**config.mk**
```make
export PLATFORM = ihp-sg13g2
export DESIGN_NAME = phase_sequencer
export DESIGN_NICKNAME = d
export VERILOG_FILES = /design/src/rtl/phase_sequencer.sv
export SDC_FILE = /design/constraint.sdc
export NUM_CORES = 1
export LEC_CHECK = 0
export BUFFER_PORTS_ARGS = -buffer_cell sg13g2_buf_2
export CORE_AREA = 22 22 126 129
export CTS_CLUSTER_DIAMETER = 120
export DETAILED_ROUTE_END_ITERATION = 8
export DIE_AREA = 0 0 148 151
export PLACE_DENSITY_LB_ADDON = 0.08
export SLEW_MARGIN = 5
export SYNTH_ARGS = -nofsm -noshare
export SYNTH_HDL_FRONTEND = slang
export SYNTH_SLANG_ARGS = --single-unit
```
**constraint.sdc**
```tcl
create_clock -name clk -period 3.5 [get_ports clk]
set_input_delay 0.35 -clock clk [delete_from_list [all_inputs] [get_ports clk]]
set_output_delay 0.35 -clock clk [all_outputs]
set_load 0.02 [all_outputs]
```
**src/rtl/phase_sequencer.sv**
```systemverilog
// Run controller for a one-hot ring counter: syncs the ring to phase 0, steps it for a
// requested number of rotations, and traps any illegal transition in a sticky error state.
module phase_sequencer #(
    parameter int N     = 4,
    parameter int ROT_W = 8
) (
    input  logic             clk,
    input  logic             reset,
    input  logic             start,
    input  logic [ROT_W-1:0] count,
    input  logic [N-1:0]     phase,
    output logic             ring_en,
    output logic [N-1:0]     strobe,
    output logic             busy,
    output logic             done,
    output logic [ROT_W-1:0] rot_count,
    output logic             err
);

    localparam int TW = $clog2(N + 2);

    localparam logic [2:0] IDLE = 3'd0;
    localparam logic [2:0] SYNC = 3'd1;
    localparam logic [2:0] RUN  = 3'd2;
    localparam logic [2:0] DONE = 3'd3;
    localparam logic [2:0] ERR  = 3'd4;

    localparam logic [N-1:0]  PHASE0   = N'(1);
    localparam logic [TW-1:0] TIMER_LAST = TW'(N);

    logic [2:0]       state_q, state_d;
    logic [ROT_W-1:0] target_q, target_d;
    logic [ROT_W-1:0] rot_q, rot_d;
    logic [ROT_W-1:0] rot_inc;
    logic [TW-1:0]    timer_q, timer_d;
    logic [N-1:0]     exp_q, exp_d;
    logic             first_q, first_d;
    logic             phase_onehot;
    logic             step_bad;

    assign phase_onehot = (phase != '0) && ((phase & (phase - N'(1))) == '0);
    // The first RUN cycle has no prior step to compare against.
    assign step_bad     = !first_q && ((phase != exp_q) || !phase_onehot);
    assign rot_inc      = rot_q + ROT_W'(1);

    always_comb begin
        state_d  = state_q;
        target_d = target_q;
        rot_d    = rot_q;
        timer_d  = timer_q;
        exp_d    = exp_q;
        first_d  = first_q;
        unique case (state_q)
            IDLE: begin
                if (start) begin
                    rot_d    = '0;
                    target_d = count;
                    timer_d  = '0;
                    state_d  = (count == '0) ? DONE : SYNC;
                end
            end
            SYNC: begin
                if (phase == PHASE0) begin
                    state_d = RUN;
                    first_d = 1'b1;
                end else begin
                    timer_d = timer_q + TW'(1);
                    if (timer_q == TIMER_LAST) state_d = ERR;
                end
            end
            RUN: begin
                exp_d   = {phase[N-2:0], phase[N-1]};
                first_d = 1'b0;
                if (step_bad) begin
                    state_d = ERR;
                end else if (phase[N-1]) begin
                    rot_d = rot_inc;
                    if (rot_inc == target_q) state_d = DONE;
                end
            end
            DONE:    state_d = IDLE;
            ERR:     state_d = ERR;
            default: state_d = IDLE;
        endcase
    end

    always_ff @(posedge clk) begin
        if (reset) begin
            state_q  <= IDLE;
            target_q <= '0;
            rot_q    <= '0;
            timer_q  <= '0;
            exp_q    <= '0;
            first_q  <= 1'b0;
        end else begin
            state_q  <= state_d;
            target_q <= target_d;
            rot_q    <= rot_d;
            timer_q  <= timer_d;
            exp_q    <= exp_d;
            first_q  <= first_d;
        end
    end

    assign ring_en   = (state_q == RUN) || ((state_q == SYNC) && (phase != PHASE0));
    assign strobe    = (state_q == RUN) ? phase : '0;
    assign busy      = (state_q == SYNC) || (state_q == RUN);
    assign done      = (state_q == DONE);
    assign err       = (state_q == ERR);
    assign rot_count = rot_q;

endmodule

```
-- After elaboration in Yosys (flattened, before gate mapping)
Cells that the tools add are included.
- memories kept: 0
- bits in latches: 0
- input bits: 15
- bits in writable memories: 0
- flip-flop bits (word level): 27
- ROM bits: 0
- order comparisons: 0
- bitwise logic cells: 1
- multiply operators: 0
- eq/ne operators: 17
- divide/modulo/power cells: 0
- multiplexer cells: 18
- reductions and logical operators: 20
- $add $sub $neg: 3
- shift-type cells: 0
- operator list (cell ; number):
    3-bit 2-to-1 mux ; 8
    8-bit 2-to-1 mux ; 3
    8-bit case mux with 2 select lines ; 1
    3-bit case mux with 4 select lines ; 1
    2-bit != test (second input constant) ; 5
    3-bit != test (second input constant) ; 3
    8-bit by 1-bit adder with 8-bit output (second input constant) ; 1
    8-bit == test ; 1
    8-bit logical NOT ; 1
    4-bit AND reduction ; 2
    3-bit by 2-bit == test with 1-bit output (second input constant) ; 2
    3-bit == test (second input constant) ; 2
    3-bit case mux with 2 select lines ; 1
    2-bit nonzero test ; 3
    4-bit AND ; 1
    4-bit by 1-bit == test with 1-bit output (second input constant) ; 1
    4-bit logical NOT ; 1
    4-bit 2-to-1 mux ; 1
    4-bit by 1-bit != test with 1-bit output (second input constant) ; 1
    4-bit != test ; 1
    2-bit AND reduction ; 2
    4-bit nonzero test ; 1
    4-bit by 1-bit subtractor with 4-bit output (second input constant) ; 1
    3-bit by 1-bit adder with 3-bit output (second input constant) ; 1
    9 further kinds ; 14

-- Logic depth before layout (Yosys ltp)
Gate-level depths: netlist of run 1.
- depth after elaboration: 9
- depth in mapped cells: 7
- mapped depth without buffers: 6

-- Worst setup path before layout of run 1
No wires, ideal clock.
- path type: register to register
- start: register rot_q[1], in the netlist rot_count[1]
- end: register state_q[0]
- required time: 3365 ps
- data arrival time: 1193 ps
- clock period less this slack: 1328 ps
- setup slack: 2172 ps
- stages on the path, launching flop included: 7
- cell sequence: dfrbpq_1 -> nand4_1 -> nor2_1 -> mux2_1 -> a221oi_1 -> nor2_1 -> nor4_2
- word-level cells in the longest chain between the ends: 4
- ends and longest elaborated chain (item ; RTL line ; source):
    start: declaration ; 33 ; logic [ROT_W-1:0] rot_q, rot_d;
    start signal: assignment ; 98 ; rot_q <= rot_d;
    8-bit by 1-bit adder with 8-bit output ; 44 ; assign rot_inc = rot_q + ROT_W'(1);
    8-bit == test ; 78 ; if (rot_inc == target_q) state_d = DONE;
    3-bit != test (no line) ; - ;
    4-bit AND reduction (no line) ; - ;
    end signal: assignment ; 96 ; state_q <= state_d;
    end: declaration ; 31 ; logic [2:0] state_q, state_d;
Every way passes these cells.
A chain may end at the register's enable or synchronous reset.

-- Worst setup path in the final report of run 1
- start: register rot_q[2], in the netlist rot_count[2]
- end: register state_q[0]
The elaborated chain is that of the path after synthesis.

==> impl_metrics.ini, run 1 <==
[die]
die-area_sq_um = 22350
coreArea_sq_um = 10970
rows = 28
fp.dieW_um = 148
die_h_um = 151
tap_cells = 0
initial_core_util = 0.2851
ios = 31

[clocking]
cts.repair.resized = 0
cts.clk_slew.worst_paths_ns = 0.05
cts_setup_buffers = 0
hold_buffers = 0
insertion_delay_ns = 0.20
h-tree-depth = 2
cts_tree = done
cts_buffer_depth = 2
cts_root_buf = buf_4
clock-sinks = 27
cts_inserted_buffers = 5

[power]
power_leakage_nw = 461.8
max-vdd-ir-drop_uv = 1362
p_per_area_nw_per_um2 = 169.2

[route]
wl_per_cell_um = 23.35
dr_total_vias = 1570
dr_wl_metal4_um = 63
metal2Wirelength_um = 3426
drc = 0
viasPerCell = 5.607
postRouteAntennaNets = 0
wl_metal3_um = 3049
drt-initial-drc-count = 63
wl_um = 6538
top_layer = Metal4
first_pass_iters = 4

[place]
place_hpwl_um = 5182
gp_congestion = 0.4878
port_buffers = 30
place_inst = 274

[critical_path]
cp_top_family = simple AND/OR/NAND/NOR gates
crit_fanout = 7
path_cells = nand4_1, nor2_1, mux2_1, a221oi_1, nor2_1, nor4_2
slowest_stage = nand4_1
crit_arrival_ns = 1.61
path_buf_inv = 0
regToRegSetupSlack_ns = 1.96
critPathCaptureType = flip-flop
critPathMaxStageDelay_ns = 0.31
crit_cells = 6
required_ns = 3.57
critPathKind = reg2reg
path_common_cell = nor2_1
start_kind = flip-flop
r2r_start = rot_count[2]$_SDFFE_PP0P_
startpoint = rot_count[2]$_SDFFE_PP0P_
worst_r2r_endpoint = state_q[0]$_SDFFE_PP0P_
ff2ff_path_depth = 6

[final_layout]
diodes = 0
ff_latch_area_sq_um = 1323
syn_to_final_growth_pct = 16.65
mostFrequentLayoutCell = nand2_1
drive_above_1_share = 0.1500
fin_nets = 296
multi_input_area_sq_um = 1644
stdcell_count = 280
fillCellCount = 767
mostFrequentLayoutCells = 31 x nand2_1, 30 x buf_2, 27 x dfrbpq_1, 27 x tiehi, 25 x a21oi_1

[sta]
setup_tns_ns = 0
final-hold-violation-count = 0
rsz0062_at_grt = false
fin_hold_ws_ns = 0.3102
finalMaxSlewViolations = 0
fin_crit_sh = 0.4406
setup_violations = 0
slew_headroom = 0.8376
drv_fanout = 0
final.min_clock_period_ns = 1.542
fmax_ghz = 0.6484
worst-slew-pin-transition_ns = 0.4073
clock_skew_ns = 0.003308

[status]
status = finished clean

[synthesis]
ys_seq_elements = 27
syn_inst = 216
synth_ff_type = dfrbpq_1
syn_avg_cell_area_sq_um = 14.48
ys_warn_count = 1
syn_area_sq_um = 3128
synthDistinctLibCells = 32
ys_seq_area_frac = 0.4229

[hold_path]
min_from = reset
hold_end = target_q[3]$_SDFFE_PP0P_
hold_class = in2reg
holdPathStages = 2

[job]
max-cap-violations = 0

[global_routing]
track_usage = 0.04249
grt_remaining_overflow = 0
grt_pass1_vias = 1710
grt_max_degree = 9
antenna_found_initial = 0
grt_pass1_wl_um = 10500
how the worst max path moves through the flow:
stage / to / slack, ns
after floorplan: state_q[0]$_SDFFE_PP0P_ / 2.17
after global placement: rot_count[3]$_SDFFE_PP0P_ / 1.91
after detailed placement: rot_count[3]$_SDFFE_PP0P_ / 1.85
after CTS: state_q[0]$_SDFFE_PP0P_ / 1.92
after global routing: state_q[0]$_SDFFE_PP0P_ / 1.77
final: state_q[0]$_SDFFE_PP0P_ / 1.96
through the flow:
stage | power (W) | area (sq um) | setup WS (ns) | utilization
3_3_place_gp | 0.0005008 | 3571 | 1.911 | 0.3254
2_1_floorplan | 0.0004783 | 3317 | 2.172 | -
6_report | 0.0006174 | 3649 | 1.958 | 0.3325
4_1_cts | 0.0006261 | 3649 | 1.918 | 0.3325
3_5_place_dp | 0.0005006 | 3571 | 1.847 | 0.3254
5_1_grt | 0.0006450 | 3649 | 1.769 | 0.3325
registers in the layout, summed over array words and instances (netlist names):
name and count:
state_q 3, target_q 8, timer_q 3, first_q 1, exp_q 4, rot_count 8
cells in the mapped netlist (5+ instances only):
master,instances,area share
xnor2_1,5,0.023
a21oi_1,25,0.073
o21ai_1,11,0.032
inv_1,11,0.019
nor2b_1,13,0.038
nand4_1,5,0.017
nand2_1,31,0.072
nand3_1,6,0.017
and2_1,7,0.020
nor3_1,6,0.017
dfrbpq_1,27,0.42
buf_1,5,0.012
nor2_1,18,0.042
or2_1,5,0.015
nor4_1,8,0.028
metal layers:
layer | up-vias | track usage
Metal1 | 862 | -
Metal2 | 696 | 0.1007
Metal3 | 12 | 0.07278
Metal4 | 0 | 0
Metal5 | - | 0
cell families (layout without fill, tap and decap cells):
group,count (synthesis),count (layout),synth area share
buffers and inverters,19,57,0.04930
other,1,27,0.002320
multiplexers,4,4,0.02320
XOR/XNOR,7,7,0.03248
AND/OR/NAND/NOR,116,116,0.3393
AO/OA/AOI/OAI,42,42,0.1305
flip-flops,27,27,0.4229
worst register-to-register path, stage delays in order (launching register included):
cell	delay, ns
dfrbpq_1	0.27
nand4_1	0.31
nor2_1	0.22
mux2_1	0.20
a221oi_1	0.19
nor2_1	0.08
nor4_2	0.13
power breakdown:
part	switching, W	internal, W	total [W]
sequential	0.00000607	0.000428	0.000434
clock	0.0000691	0.0000539	0.000123
combinational	0.0000360	0.0000242	0.0000602
final cells by class:
type	count	share of cell area
multi-input combinational	169	0.4505
sequential	27	0.3625
timing repair buffer	39	0.09249
tie	27	0.05370
clock buffer	5	0.01989
inverter	12	0.01939
clock inverter	1	0.001492
Note: power is estimated with default switching activity, not from simulation.
==> run 2, diff against run 1 <==
--- a/config.mk
+++ b/config.mk
@@ -5,11 +5,12 @@
 export SDC_FILE = /design/constraint.sdc
 export NUM_CORES = 1
 export LEC_CHECK = 0
+export ABC_AREA = 1
 export BUFFER_PORTS_ARGS = -buffer_cell sg13g2_buf_2
-export CORE_AREA = 22 22 126 129
+export CORE_AREA = 22 22 124 127
 export CTS_CLUSTER_DIAMETER = 120
 export DETAILED_ROUTE_END_ITERATION = 8
-export DIE_AREA = 0 0 148 151
+export DIE_AREA = 0 0 146 149
 export PLACE_DENSITY_LB_ADDON = 0.08
 export SLEW_MARGIN = 5
 export SYNTH_ARGS = -nofsm -noshare
==> constraint.sdc (replaced) <==
create_clock -name clk -period 1.3 [get_ports clk]
set_input_delay 0.13 -clock clk [delete_from_list [all_inputs] [get_ports clk]]
set_output_delay 0.13 -clock clk [all_outputs]
set_load 0.02 [all_outputs]
==> run 2 against run 1 <==
  * First-iteration DRC count fell by 25%
  * Fmax grew 29%
  * Core utilization up 3.8 points
  * Critical path type unchanged
  * Critical endpoint unchanged
==> impl_metrics.ini, run 2 <==
[final_layout]
mostFrequentLayoutCells = 34 x buf_2, 32 x nand2_1, 30 x nor2_1
postLayoutCoreUtil = 0.3700
fin_nets = 332
drive_above_1_share = 0.2089
stdcell_count = 316
final_cell_area_sq_um = 3843
syn_to_final_growth_pct = 28.05
mostFrequentLayoutCell = buf_2
diodes = 0
fillCellCount = 722

[synthesis]
synth.most_common_cell = nand2_1
ys_warn_count = 1
synthSimpleGateAreaFrac = 0.3307
synth_compound_area_frac = 0.1215
yosys.area.top_type = dfrbpq_1
synthDistinctLibCells = 23
syn_inst = 228
yosysTopAreaCellShare = 0.4408
synthTopCellsByCount = 36 x nand2_1, 32 x nor2_1, 28 x inv_1
synth_xor_area_frac = 0.03386
synth.area.mux_share = 0
synth_comb_area_leader = simple AND/OR/NAND/NOR gates
synthTopCellsByArea = dfrbpq_1 44%, nand2_1 8.7%, a21oi_1 7.9%
syn_avg_cell_area_sq_um = 13.16
ys_seq_elements = 27
syn_area_sq_um = 3001
ys_seq_area_frac = 0.4408
synth_ff_type = dfrbpq_1

[critical_path]
r2r_start = rot_count[1]$_SDFFE_PP0P_
start_kind = flip-flop
crit_arrival_ns = 1.28
startpoint = rot_count[1]$_SDFFE_PP0P_
critPathKind = reg2reg
critPathCaptureType = flip-flop
crit_fanout = 3
ff2ff_path_depth = 12
required_ns = 1.39

[clocking]
clock-sinks = 27
hold_buffers = 0
cts_tree = done
cts.clk_slew.worst_paths_ns = 0.05
insertion_delay_ns = 0.20
cts_root_buf = buf_4
cts_buffer_depth = 2
cts_inserted_buffers = 5
h-tree-depth = 2

[sta]
rsz0062_at_grt = true
slew_headroom = 0.9256
setup_violations = 0
fin_hold_ws_ns = 0.09760
final-hold-violation-count = 0
fin_ws_ns = 0.1057
drv_fanout = 0
worst-slew-pin-transition_ns = 0.1866
finalMaxSlewViolations = 0
fin_crit_sh = 0.9187
clock_skew_ns = 0.003581
final.min_clock_period_ns = 1.194
fmax_ghz = 0.8373

[job]
max-cap-violations = 0

[global_routing]
grt_pass1_vias = 1654
grt_max_degree = 9
antenna_found_initial = 0
grt_remaining_overflow = 0
track_usage = 0.04034
grt_pass1_wl_um = 9777

[die]
coreArea_sq_um = 10390
tap_cells = 0
die_h_um = 149
die-area_sq_um = 21750
rows = 27
ios = 31
fp.dieW_um = 146
initial_core_util = 0.2890

[hold_path]
holdPathStages = 2
min_from = reset
hold_class = in2reg

[power]
p_per_area_nw_per_um2 = 699.6
power_leakage_nw = 413.6
max-vdd-ir-drop_uv = 5285

[place]
post-place-ws_ns = -0.02034
place_hpwl_um = 5117
place_inst = 301
placed_area_sq_um = 3614
gp_congestion = 0.4918
port_buffers = 30

[status]
status = finished clean

[route]
postRouteAntennaNets = 0
drc = 0
first_pass_iters = 4
metal2Wirelength_um = 3241
wl_metal3_um = 2987
wl_um = 6269
dr_total_vias = 1598
wl_per_cell_um = 19.84
dr_wl_metal4_um = 40
viasPerCell = 5.057
drt-initial-drc-count = 47
[run 2: worst max-delay path: stages (launching register included)]
cell	delay (ns)
dfrbpq_2	0.21
nand2_2	0.08
nor2_2	0.09
nand3_1	0.12
buf_1	0.10
buf_1	0.07
nand2_1	0.05
nand2_1	0.05
nand3_1	0.06
nor3_2	0.04
nor2b_2	0.08
nor3_1	0.08
nor2b_1	0.05
[run 2: cells by family (layout without fill, tap and decap cells)]
family | count (synthesis) | after routing
and+or+nand+nor | 119 | 119
AOI/OAI and AO/OA | 40 | 40
buffers and inverters | 34 | 96
DFF | 27 | 27
xor gates and xnor gates | 7 | 7
other | 1 | 27
[run 2: area by class of cell]
class	count	area [sq um]	share of cell area
Multi-Input combinational cell	166	1508	0.3924
Sequential cell	27	1332	0.3466
Timing Repair Buffer	62	575.2	0.1497
Tie cell	27	196.0	0.05099
Inverter	28	154.2	0.04013
Clock buffer	5	72.58	0.01889
Clock inverter	1	5.443	0.001416
[run 2: repair_timing]
| item | CTS | global route |
|---|---|---|
| gates cloned | 0 | 0 |
| pin swaps | 0 | 9 |
| gates resized for setup | 0 | 19 |
| setup buffers | 1 | 8 |
| endpoints found under the setup margin | 2 | 13 |
[run 2: layer usage]
layer / GRT usage / part of all wire / vias up
Metal1: - / - / 923
Metal2: 0.09347 / 0.52 / 669
Metal3: 0.07064 / 0.48 / 6
Metal4: 0 / 0.0064 / 0
Metal5: 0 / 0 / -
[run 2: metrics by stage]
stage                TNS, ns  power, W
finish                     0  0.002688
global route        -0.06760  0.002868
CTS                        0  0.002643
detailed placement  -0.09850  0.002301
global placement     -0.1931  0.002298
floorplan                  0  0.001976
[run 2: report_power, final]
part | switching (W) | total (W) | internal (W)
Combinational | 0.000579 | 0.000955 | 0.000376
Clock | 0.000189 | 0.000335 | 0.000145
Sequential | 0.0000640 | 0.00140 | 0.00133
Total | 0.000832 | 0.00269 | 0.00186
[run 2: worst paths after layout]
check                           slack (ns)                 endpoint
worst max-delay path                  0.11  state_q[0]$_SDFFE_PP0P_
worst max register to register        0.11  state_q[0]$_SDFFE_PP0P_
worst min-delay path                   0.1    exp_q[3]$_SDFFE_PP0P_
worst min register to register        0.31  timer_q[0]$_SDFFE_PP0P_
==> run 3, diff against run 2 <==
--- a/config.mk
+++ b/config.mk
@@ -6,12 +6,14 @@
 export NUM_CORES = 1
 export LEC_CHECK = 0
 export ABC_AREA = 1
+export ABC_CLOCK_PERIOD_IN_PS = 1300
 export BUFFER_PORTS_ARGS = -buffer_cell sg13g2_buf_2
 export CORE_AREA = 22 22 124 127
 export CTS_CLUSTER_DIAMETER = 120
 export DETAILED_ROUTE_END_ITERATION = 8
 export DIE_AREA = 0 0 146 149
 export PLACE_DENSITY_LB_ADDON = 0.08
+export REMOVE_ABC_BUFFERS = 1
 export SLEW_MARGIN = 5
 export SYNTH_ARGS = -nofsm -noshare
 export SYNTH_HDL_FRONTEND = slang
==> run 3 against run 2 <==
  * Combinational power grew 6%
  * Final cell count shrank 1.3%
  * Critical path depth shrank 2
  * Largest power group unchanged
  * Highest routed layer unchanged
==> impl_metrics.ini, run 3 (synthesized netlist as in run 2, its figures left out) <==
[status]
status = finished clean

[global_routing]
grt_max_degree = 9
antenna_found_initial = 0
track_usage = 0.04151
grt_pass1_vias = 1738
grt_remaining_overflow = 0
grt_pass1_wl_um = 10100

[sta]
final-hold-violation-count = 0
setup_tns_ns = 0
clock_skew_ns = 0.004760
slew_headroom = 0.9097
fin_hold_ws_ns = 0.1090
fin_crit_sh = 0.9613
drv_fanout = 0
fmax_ghz = 0.8002
worst-slew-pin-transition_ns = 0.2264
final.min_clock_period_ns = 1.250
finalMaxSlewViolations = 0
setup_violations = 0
rsz0062_at_grt = true

[critical_path]
slowest_stage = dfrbpq_2
critPathCaptureType = flip-flop
crit_cells = 10
required_ns = 1.38
ff2ff_path_depth = 10
path_buf_inv = 1
path_common_cell = nor3_2
crit_fanout = 3
path_cells = nand2_2, nor3_2, nand4_1, buf_2, xor2_1, nand2_1, nand3_1, nor2b_2, nor2b_1, nor3_2
critPathMaxStageDelay_ns = 0.21
cp_top_family = simple AND/OR/NAND/NOR gates
crit_arrival_ns = 1.33
start_kind = flip-flop
critPathKind = reg2reg

[place]
place_inst = 299
placed_area_sq_um = 3598
gp_congestion = 0.5028
place_hpwl_um = 5106
port_buffers = 30

[clocking]
cts_root_buf = buf_4
cts_tree = done
cts.clk_slew.worst_paths_ns = 0.05
insertion_delay_ns = 0.20
clock-sinks = 27
cts_buffer_depth = 2
hold_buffers = 0
cts_inserted_buffers = 5
h-tree-depth = 2

[route]
viasPerCell = 5.170
wl_um = 6404
drc = 0
wl_metal3_um = 3077
metal2Wirelength_um = 3256
dr_total_vias = 1613
drt-initial-drc-count = 56
first_pass_iters = 4
wl_per_cell_um = 20.53
postRouteAntennaNets = 0
dr_wl_metal4_um = 70

[final_layout]
mostFrequentLayoutCell = buf_2
drive_above_1_share = 0.2115
syn_to_final_growth_pct = 27.27
stdcell_count = 312
final_cell_area_sq_um = 3819
postLayoutCoreUtil = 0.3678
mostFrequentLayoutCells = 34 x buf_2, 32 x nand2_1, 29 x inv_1
diodes = 0
fin_nets = 328

[die]
ios = 31
coreArea_sq_um = 10390
rows = 27
die_h_um = 149
tap_cells = 0
fp.dieW_um = 146
initial_core_util = 0.2890
die-area_sq_um = 21750

[job]
max-cap-violations = 0

[power]
max-vdd-ir-drop_uv = 6761
p_per_area_nw_per_um2 = 717.0
power_leakage_nw = 412.8

[hold_path]
holdPathStages = 2
hold_class = in2reg
-- run 3: power by group --
part / switching, W / internal, W / total (W)
combinational: 0.000597 / 0.000409 / 0.00101
sequential: 0.0000661 / 0.00133 / 0.00140
clock: 0.000187 / 0.000145 / 0.000333
-- run 3: final timing paths --
kind                                                 to  slack (ns)                 startpoint
worst max-delay path            state_q[2]$_SDFFE_PP0P_        0.05  rot_count[0]$_SDFFE_PP0P_
worst min register to register  timer_q[0]$_SDFFE_PP0P_        0.31    timer_q[0]$_SDFFE_PP0P_
worst min-delay path            timer_q[1]$_SDFFE_PP0P_        0.11                      reset
worst max register to register  state_q[2]$_SDFFE_PP0P_        0.05  rot_count[0]$_SDFFE_PP0P_
-- run 3: metrics by stage --
stage | power [W] | setup slack (ns)
2_1_floorplan | 0.001950 | 0.04300
3_3_place_gp | 0.002355 | -0.01743
3_5_place_dp | 0.002352 | 0.003948
4_1_cts | 0.002696 | 0.02200
5_1_grt | 0.002929 | -0.06349
6_report | 0.002738 | 0.05037
-- run 3: area by class of cell --
cell class	instances	area, sq um
clock buffer	5	72.58
clock inverter	1	5.443
fill	733	6566
inverter	28	152.4
multi-input combinational	166	1526
sequential	27	1328
tie	27	196.0
timing repair buffer	58	538.9
-- run 3: worst reg2reg max path: cells and delay by family, from the launching register on --
family | cells | stage delay (ns)
buf+inv | 1 | 0.13
xor+xnor | 1 | 0.11
flops | 1 | 0.21
simple gates | 8 | 0.67
-- run 3: timing repair --
action,CTS,global route
setup buffers,0,7
endpoints found under the setup margin,0,9
resized for setup,0,19
-- run 3: per-layer routing --
layer | vias up | part of all wire | global-route usage
Metal1 | 907 | - | -
Metal2 | 696 | 0.51 | 0.09303
Metal3 | 10 | 0.48 | 0.07497
Metal4 | 0 | 0.011 | 0
Metal5 | - | 0 | 0
